**config.mk**
```make
export PLATFORM = asap7
export DESIGN_NAME = core_sequencer
export DESIGN_NICKNAME = d
export VERILOG_FILES = /design/src/rtl/core_sequencer_pkg.sv /design/src/rtl/core_sequencer_mem_wait_timer.sv /design/src/rtl/core_sequencer.sv
export SDC_FILE = /design/constraint.sdc
export NUM_CORES = 1
export LEC_CHECK = 0
export BUFFER_PORTS_ARGS = -buffer_cell BUFx2_ASAP7_75t_R
export CORE_MARGIN = 1.2
export CORE_UTILIZATION = 40
export CORNER = WC
export CTS_CLUSTER_DIAMETER = 5
export DETAILED_ROUTE_END_ITERATION = 16
export HOLD_SLACK_MARGIN = 2.0
export PLACE_DENSITY = 0.7
export SYNTH_ARGS = -nofsm -noshare
export SYNTH_HDL_FRONTEND = slang
export SYNTH_SLANG_ARGS = --single-unit
export TNS_END_PERCENT = 50
```
**constraint.sdc**
```tcl
# times in ps, capacitances in fF
create_clock -name clk -period 760 [get_ports clk]
set_clock_uncertainty 20 [all_clocks]
set_input_delay 38 -clock clk [delete_from_list [all_inputs] [get_ports clk]]
set_output_delay 38 -clock clk [all_outputs]
set_load 5 [all_outputs]
```
**src/rtl/core_sequencer_pkg.sv**
```systemverilog
// Shared types and constants for the multi-cycle core sequencer.
package core_sequencer_pkg;

    localparam logic [6:0] OPC_LOAD    = 7'b000_0011;
    localparam logic [6:0] OPC_LOAD_FP = 7'b000_0111;

    typedef enum logic [2:0] {
        S_IDLE,
        S_FETCH,
        S_DECODE,
        S_EXECUTE,
        S_MEM,
        S_WB,
        S_FAULT
    } seq_state_t;

    typedef enum logic [1:0] {
        CAUSE_NONE        = 2'd0,
        CAUSE_MISALIGNED  = 2'd1,
        CAUSE_BUS_TIMEOUT = 2'd2
    } fault_cause_t;

    // LUI also raises mem2reg in this decoder, so the opcode must qualify it.
    function automatic logic is_load(input logic mem2reg, input logic [6:0] opc);
        return mem2reg && (opc == OPC_LOAD || opc == OPC_LOAD_FP);
    endfunction

endpackage

```
**src/rtl/core_sequencer_mem_wait_timer.sv**
```systemverilog
// Wait counter for a pending memory request; expire flags the cycle that would reach MEM_TIMEOUT.
module mem_wait_timer #(
    parameter int MEM_TIMEOUT = 16
) (
    input  logic clk,
    input  logic rst_n,
    input  logic clr,
    input  logic inc,
    output logic expire
);

    localparam int CW = $clog2(MEM_TIMEOUT + 1);

    logic [CW-1:0] count;

    always_ff @(posedge clk or negedge rst_n) begin
        if (!rst_n) begin
            count <= '0;
        end else if (clr) begin
            count <= '0;
        end else if (inc) begin
            count <= count + CW'(1);
        end
    end

    assign expire = inc && (count == CW'(MEM_TIMEOUT - 1));

endmodule

```
**src/rtl/core_sequencer.sv**
```systemverilog
// Multi-cycle FETCH/DECODE/EXECUTE/MEM/WB sequencer owning pc, instr and instret.
module core_sequencer
    import core_sequencer_pkg::*;
#(
    parameter logic [31:0] RESET_PC    = 32'h0000_0000,
    parameter int          MEM_TIMEOUT = 16
) (
    input  logic        clk,
    input  logic        rst_n,
    input  logic        run,
    output logic        imem_req,
    output logic [31:0] imem_addr,
    input  logic        imem_ack,
    input  logic [31:0] imem_rdata,
    output logic [31:0] instr,
    input  logic [6:0]  opcode,
    input  logic        ctrl_mem_write,
    input  logic        ctrl_mem2reg,
    input  logic        ctrl_reg_write,
    input  logic        ctrl_is_branch,
    input  logic        ctrl_is_jump,
    input  logic        ctrl_branch_taken,
    input  logic [31:0] branch_target,
    output logic        dmem_req,
    output logic        dmem_we,
    input  logic        dmem_ack,
    output logic        rf_we,
    output logic [31:0] pc,
    output logic        retire,
    output logic [63:0] instret,
    output logic        fault,
    output logic [1:0]  fault_cause
);

    seq_state_t   state;
    fault_cause_t cause;
    logic         lat_taken;
    logic         lat_reg_write;
    logic [31:0]  lat_target;
    logic         timer_clr;
    logic         timer_inc;
    logic         timer_expire;
    logic         exec_taken;
    logic         exec_misaligned;
    logic         exec_mem;

    assign imem_addr       = pc;
    assign fault_cause     = cause;
    assign exec_taken      = ctrl_is_jump | (ctrl_is_branch & ctrl_branch_taken);
    assign exec_misaligned = exec_taken && (branch_target[1:0] != 2'b00);
    assign exec_mem        = ctrl_mem_write || is_load(ctrl_mem2reg, opcode);

    // Counter sits at zero outside the two wait states, so entry always starts from zero.
    assign timer_clr = (state != S_FETCH) && (state != S_MEM);
    assign timer_inc = (state == S_FETCH && !imem_ack) || (state == S_MEM && !dmem_ack);

    mem_wait_timer #(
        .MEM_TIMEOUT(MEM_TIMEOUT)
    ) u_wait_timer (
        .clk    (clk),
        .rst_n  (rst_n),
        .clr    (timer_clr),
        .inc    (timer_inc),
        .expire (timer_expire)
    );

    // Outputs are registered: each transition sets the outputs of the state being entered.
    always_ff @(posedge clk or negedge rst_n) begin
        if (!rst_n) begin
            state         <= S_IDLE;
            pc            <= RESET_PC;
            instr         <= '0;
            instret       <= '0;
            cause         <= CAUSE_NONE;
            fault         <= 1'b0;
            imem_req      <= 1'b0;
            dmem_req      <= 1'b0;
            dmem_we       <= 1'b0;
            rf_we         <= 1'b0;
            retire        <= 1'b0;
            lat_taken     <= 1'b0;
            lat_reg_write <= 1'b0;
            lat_target    <= '0;
        end else begin
            rf_we  <= 1'b0;
            retire <= 1'b0;
            case (state)
                S_IDLE: begin
                    if (run) begin
                        state    <= S_FETCH;
                        imem_req <= 1'b1;
                    end
                end
                S_FETCH: begin
                    if (imem_ack) begin
                        instr    <= imem_rdata;
                        imem_req <= 1'b0;
                        state    <= S_DECODE;
                    end else if (timer_expire) begin
                        imem_req <= 1'b0;
                        fault    <= 1'b1;
                        cause    <= CAUSE_BUS_TIMEOUT;
                        state    <= S_FAULT;
                    end
                end
                S_DECODE: begin
                    state <= S_EXECUTE;
                end
                S_EXECUTE: begin
                    lat_taken     <= exec_taken;
                    lat_reg_write <= ctrl_reg_write;
                    lat_target    <= branch_target;
                    if (exec_misaligned) begin
                        fault <= 1'b1;
                        cause <= CAUSE_MISALIGNED;
                        state <= S_FAULT;
                    end else if (exec_mem) begin
                        dmem_req <= 1'b1;
                        dmem_we  <= ctrl_mem_write;
                        state    <= S_MEM;
                    end else begin
                        rf_we  <= ctrl_reg_write;
                        retire <= 1'b1;
                        state  <= S_WB;
                    end
                end
                S_MEM: begin
                    if (dmem_ack) begin
                        dmem_req <= 1'b0;
                        dmem_we  <= 1'b0;
                        rf_we    <= lat_reg_write;
                        retire   <= 1'b1;
                        state    <= S_WB;
                    end else if (timer_expire) begin
                        dmem_req <= 1'b0;
                        dmem_we  <= 1'b0;
                        fault    <= 1'b1;
                        cause    <= CAUSE_BUS_TIMEOUT;
                        state    <= S_FAULT;
                    end
                end
                S_WB: begin
                    pc      <= lat_taken ? lat_target : pc + 32'd4;
                    instret <= instret + 64'd1;
                    if (run) begin
                        imem_req <= 1'b1;
                        state    <= S_FETCH;
                    end else begin
                        state <= S_IDLE;
                    end
                end
                S_FAULT: begin
                    state <= S_FAULT;
                end
                default: begin
                    state <= S_IDLE;
                end
            endcase
        end
    end

endmodule

```
# Word level (Yosys, flattened, before mapping)
# Cells that the tools add are included.
# op_classes
n_addsub	3
eq_ne	20
bitwise	2
mux	40
reduce_logical	22
# op_table
cell	n
$add A64 B1 Y64 const B	1
$add A32 B3 Y32 const B	1
$mux W32	1
$pmux W3 S7	1
$mux W1	20
$mux W3	4
$ne A2 B2 Y1 const B	6
$mux W2	5
$mux W5	2
$pmux W1 S2	5
$eq A3 B3 Y1 const B	3
$ne A3 B3 Y1 const B	3
$reduce_and A4 Y1	2
$reduce_bool A2 Y1	4
$eq A7 B2 Y1 const B	1
$eq A7 B3 Y1 const B	1
$eq A3 B2 Y1 const B	2
$logic_and A1 B1 Y1	6
$pmux W2 S3	1
$add A5 B1 Y5 const B	1
$eq A5 B4 Y1 const B	1
$eq A3 B1 Y1 const B	1
$logic_not A3 Y1	1
$logic_or A1 B1 Y1	3
10 further kinds	11
# totals
reg_bits	178
input_bits	82

# Depth between registers and ports, before layout
# logic_depth
depth_word	7
mapped_depth	8

# Modules after synthesis
# From an unflattened synthesis, not the netlist that was laid out.
# unflattened
cells_unflattened	972
hier_area_um2	139.895
# by_module_without_submodules
mod	area_each_um2	cells_each	instances
core_sequencer	136.367	949	1
mem_wait_timer	3.528	23	1

# Least setup slack after synthesis
# OpenSTA, ideal clock, no wires.
# synth_timing
path_type	register -> register
startpoint	register state[1]
endpoint	register instret[38]
setup_ps	39.8
path_stages_with_launch	9
required_ps	700.2
setup_slack_ps	190.2
arrival_ps	510.0
period_less_slack_ps	569.8
n_path_buf	2
path_cell_list	DFFASRHQNx1 > INVx1 > OR4x1 > OR4x1 > BUFx3 > OR4x1 > BUFx3 > OR5x1 > XNOR2x1
# synth_via
elab_chain_cells	1
# synth_rtl
item	line	text
from (decl)	core_sequencer.sv:35	seq_state_t state;
from (signal assigned)	core_sequencer.sv:70	state <= S_IDLE;
from (signal assigned)	core_sequencer.sv:90	state <= S_FETCH;
from (signal assigned)	core_sequencer.sv:98	state <= S_DECODE;
$eq A3 B3 Y1	core_sequencer.sv:87	case (state)
to (signal assigned)	core_sequencer.sv:144	instret <= instret + 64'd1;
to (decl)	core_sequencer.sv:30	output logic [63:0] instret,
# Every way passes these cells.
# A chain may end at the register's enable or synchronous reset.

# Worst setup path in the final report
# layout_timing
startpoint	register state[1]
endpoint	register instret[27]
# Same word-level chain as after synthesis.

==> results by group <==
Clocking
  • Clock-pin slew on the worst setup and hold paths: 26 ps
  • CTS tree: built
  • Max Root-Sink Buffers: 2
  • Root buffer cell: BUFx4
  • CTS buffer count: 17
  • Clock sink count: roughly 180
  • Skew-Pair Late Insertion Delay: ~130 ps
  • CTS H-tree lvls: 4

Setup path
  • Worst path most repeated cell: OR4x1
  • Worst reg2reg path depth: 7
  • CP Data Required Time: roughly 840 ps
  • CP Launch Type: flip-flop
  • Worst-path cell chain: INVx1 > OR4x1 > BUFx2 > OR4x1 > OR2x2 > OR5x1 > XNOR2x2
  • Reg-to-reg critical path endpoint: instret[27]
  • Critical path arrival: 706 ps
  • Kind of critical path: flip-flop to flip-flop
  • Worst r2r src: state[1]
  • Worst path depth: 7
  • Crit-path leading delay family: simple AND/OR/NAND/NOR gates
  • Worst Setup End Kind: flip-flop
  • Crit path largest cell delay: 122 ps
  • FF-to-FF setup slack: 129 ps
  • Max stage delay cell, worst path: DFFASRHQNx1
  • CP Max Fanout: 11
  • WP buf/inv: 2

STA
  • Final period demand of the worst path: 631 ps
  • Worst slew margin: 0.189
  • Final setup viols: 0
  • Setup_tns: 0 ps
  • Max-slew violations: 0
  • Highest Clock Rate: 1.59 GHz
  • Final hold vios: 0
  • RSZ-0062 raised after global routing: no
  • Final cycle utilization of the critical path: 0.830
  • Least-Margin Pin Slew: 259 ps

Placement
  • DP Area: 163 um2
  • Port buffer count: 248
  • DP HPWL: roughly 2400 um
  • # placed instances: ~1,500
  • Placer Congestion: 0.561

Route
  • DR iter-0 viols: around 220
  • WL per Instance: between 1.5 and 2 um
  • M2 WL: 1210 um
  • Number of vias per cell: ~6.5
  • M3 WL post-DR: 1730 um
  • DR pass1 iterations: 4
  • Vias: about 12,000
  • ANT nets after route: 0
  • M4 wire len: around 370 um
  • DRC: 0
  • Final wirelength: between 3000 and 4000 um

Cells and area
  • Fill count: 1,724
  • Ant. Diodes: 0
  • Share of layout cells above drive strength 1: 0.417
  • Layout Nets: 1,706
  • P&R area growth vs syn: 37.4%
  • Fin area: ~190 um2
  • Finished Layout Cells: between 1,500 and 2,000

Synthesis
  • Post-Syn Area: 138 um2
  • Cells after Synth: 962
  • Synth warnings: 1
  • #FFs+latches synth: roughly 180
  • Syn_area_per_cell: 0.143 um2
  • Sequential area share after synthesis: 0.491
  • Top FF cell, synth: DFFASRHQNx1
  • Synth async-reset ratio: 1.00
  • Synth unique cells: 30

Job
  • Max cap viols: 0

Die
  • Die Ht: 20.9 um
  • Initial Util: 0.406
  • CORE AREA: 339 um2
  • Die ar.: ~440 um2
  • Io pins: 250
  • Die X: 20.9 um
  • Site Rows: 68

Pwr
  • Max VDD drop: 2020 uV
  • Pwr/cell area: 5120 mW/mm2
  • Lkg Pwr: 1.97 uW

Global route
  • First-pass GRT wire length: ~5400 um
  • Largest net degree at the start of global routing: 82
  • All-layer global routing usage: 0.0956
  • GRT overflow: 0
  • Vias in the first global route: 10,900

Min path
  • Worst hold path type: input pin to async pin

Outcome
  • Status: completed
-- layer usage --
metal,vias up,GRT usage,part of all wire
M5,0,0.0301,0.044
M4,169,0.0316,0.11
M7,-,0,0
M2,6300,0.208,0.35
M1,4340,-,-
M6,0,0,0
M3,730,0.198,0.50
-- tightest hold or removal path: cells and delay by family --
family                 cells  cell delay, ps
buffers and inverters      5             171
-- placed cells by master, fill, tap and decap left out, types with 21 or more instances in the layout --
cell and count:
AO21x1 91, OR4x1 54, INVx1 169, BUFx10 21, TIEHIx1 178, OR5x1 29
BUFx2 535, XNOR2x2 59, NOR2x1 83, OR3x1 57, DFFASRHQNx1 178
-- per-stage QoR --
| stage | power (uW) | worst slack [ps] | hold slack, ps | utilization |
|---|---|---|---|---|
| floorplan | 642 | 190 | -10.2 | - |
| global placement | 719 | 143 | 46.9 | 0.482 |
| detailed placement | 723 | 139 | 47.4 | 0.482 |
| CTS | 966 | 131 | 4.06 | 0.557 |
| global route | 1000 | 109 | 4.29 | 0.557 |
| finish | 968 | 129 | 11.1 | 0.557 |
-- timing repair --
action | in CTS | in global routing
setup buffers | 0 | 0
hold endpoints to repair | 148 | 0
hold buffers | 276 | 0
-- synth_stat cells (6+ instances only) --
cell type / count / area share
BUFx2: 71 / 0.038
OR5x1: 29 / 0.025
OR4x1: 54 / 0.040
INVx1: 169 / 0.054
OA211x2: 11 / 0.0093
AND3x1: 16 / 0.010
OA21x2: 13 / 0.0096
OR3x1: 57 / 0.036
AO32x1: 7 / 0.0059
AOI21x1: 15 / 0.013
NAND2x1: 17 / 0.011
AO21x1: 91 / 0.058
AO221x1: 9 / 0.0095
OAI22x1: 7 / 0.0074
DFFASRHQNx1: 178 / 0.49
NOR2x1: 83 / 0.053
AOI22x1: 6 / 0.0064
XNOR2x2: 59 / 0.069
OAI21x1: 7 / 0.0059
AO22x1: 9 / 0.0086
OR2x2: 17 / 0.011
AND2x2: 12 / 0.0076
AND4x1: 8 / 0.0059
-- where the power goes --
group	total (uW)	leakage, uW	switching (uW)	internal (uW)
combinational	464	1.49	255	208
clock	183	0.104	79.5	103
sequential	321	0.381	57.5	263
total	968	1.97	392	574
-- cell type report --
type	count	area, um2	area share
clock inverter	5	0.642	0.00340
tie	178	7.79	0.0412
multi-input combinational	541	57.3	0.303
clock buffer	26	4.78	0.0253
inverter	169	7.39	0.0391
tap	136	3.97	0.0210
timing repair buffer	539	39.6	0.210
sequential	178	67.5	0.357
-- worst max path at each step --
| stage | start | to | slack [ps] |
|---|---|---|---|
| after global placement | state[1] | instret[63] | 143 |
| after CTS | state[1] | instret[63] | 131 |
| final | state[1] | instret[27] | 129 |
| after global routing | state[1] | instret[63] | 109 |
| after detailed placement | state[1] | instret[63] | 139 |
| after floorplan | state[1] | instret[38] | 190 |
-- kinds of logic (layout without fill, tap and decap cells) --
family	after synthesis	count (layout)	synth area share
other cells	1	178	0.000318
compound gates	176	176	0.134
xor+xnor	63	63	0.0739
buf+inv	242	739	0.0927
simple gates	302	302	0.208
flops	178	178	0.491
-- sequential cells by signal, indices dropped and copies added (netlist names), 2 cells and up --
signal	flops
imem_addr	32
instr	32
u_wait_timer.count	5
instret	64
lat_target	32
fault_cause	2
state	3
No activity file was read; power rests on OpenSTA's default activity.
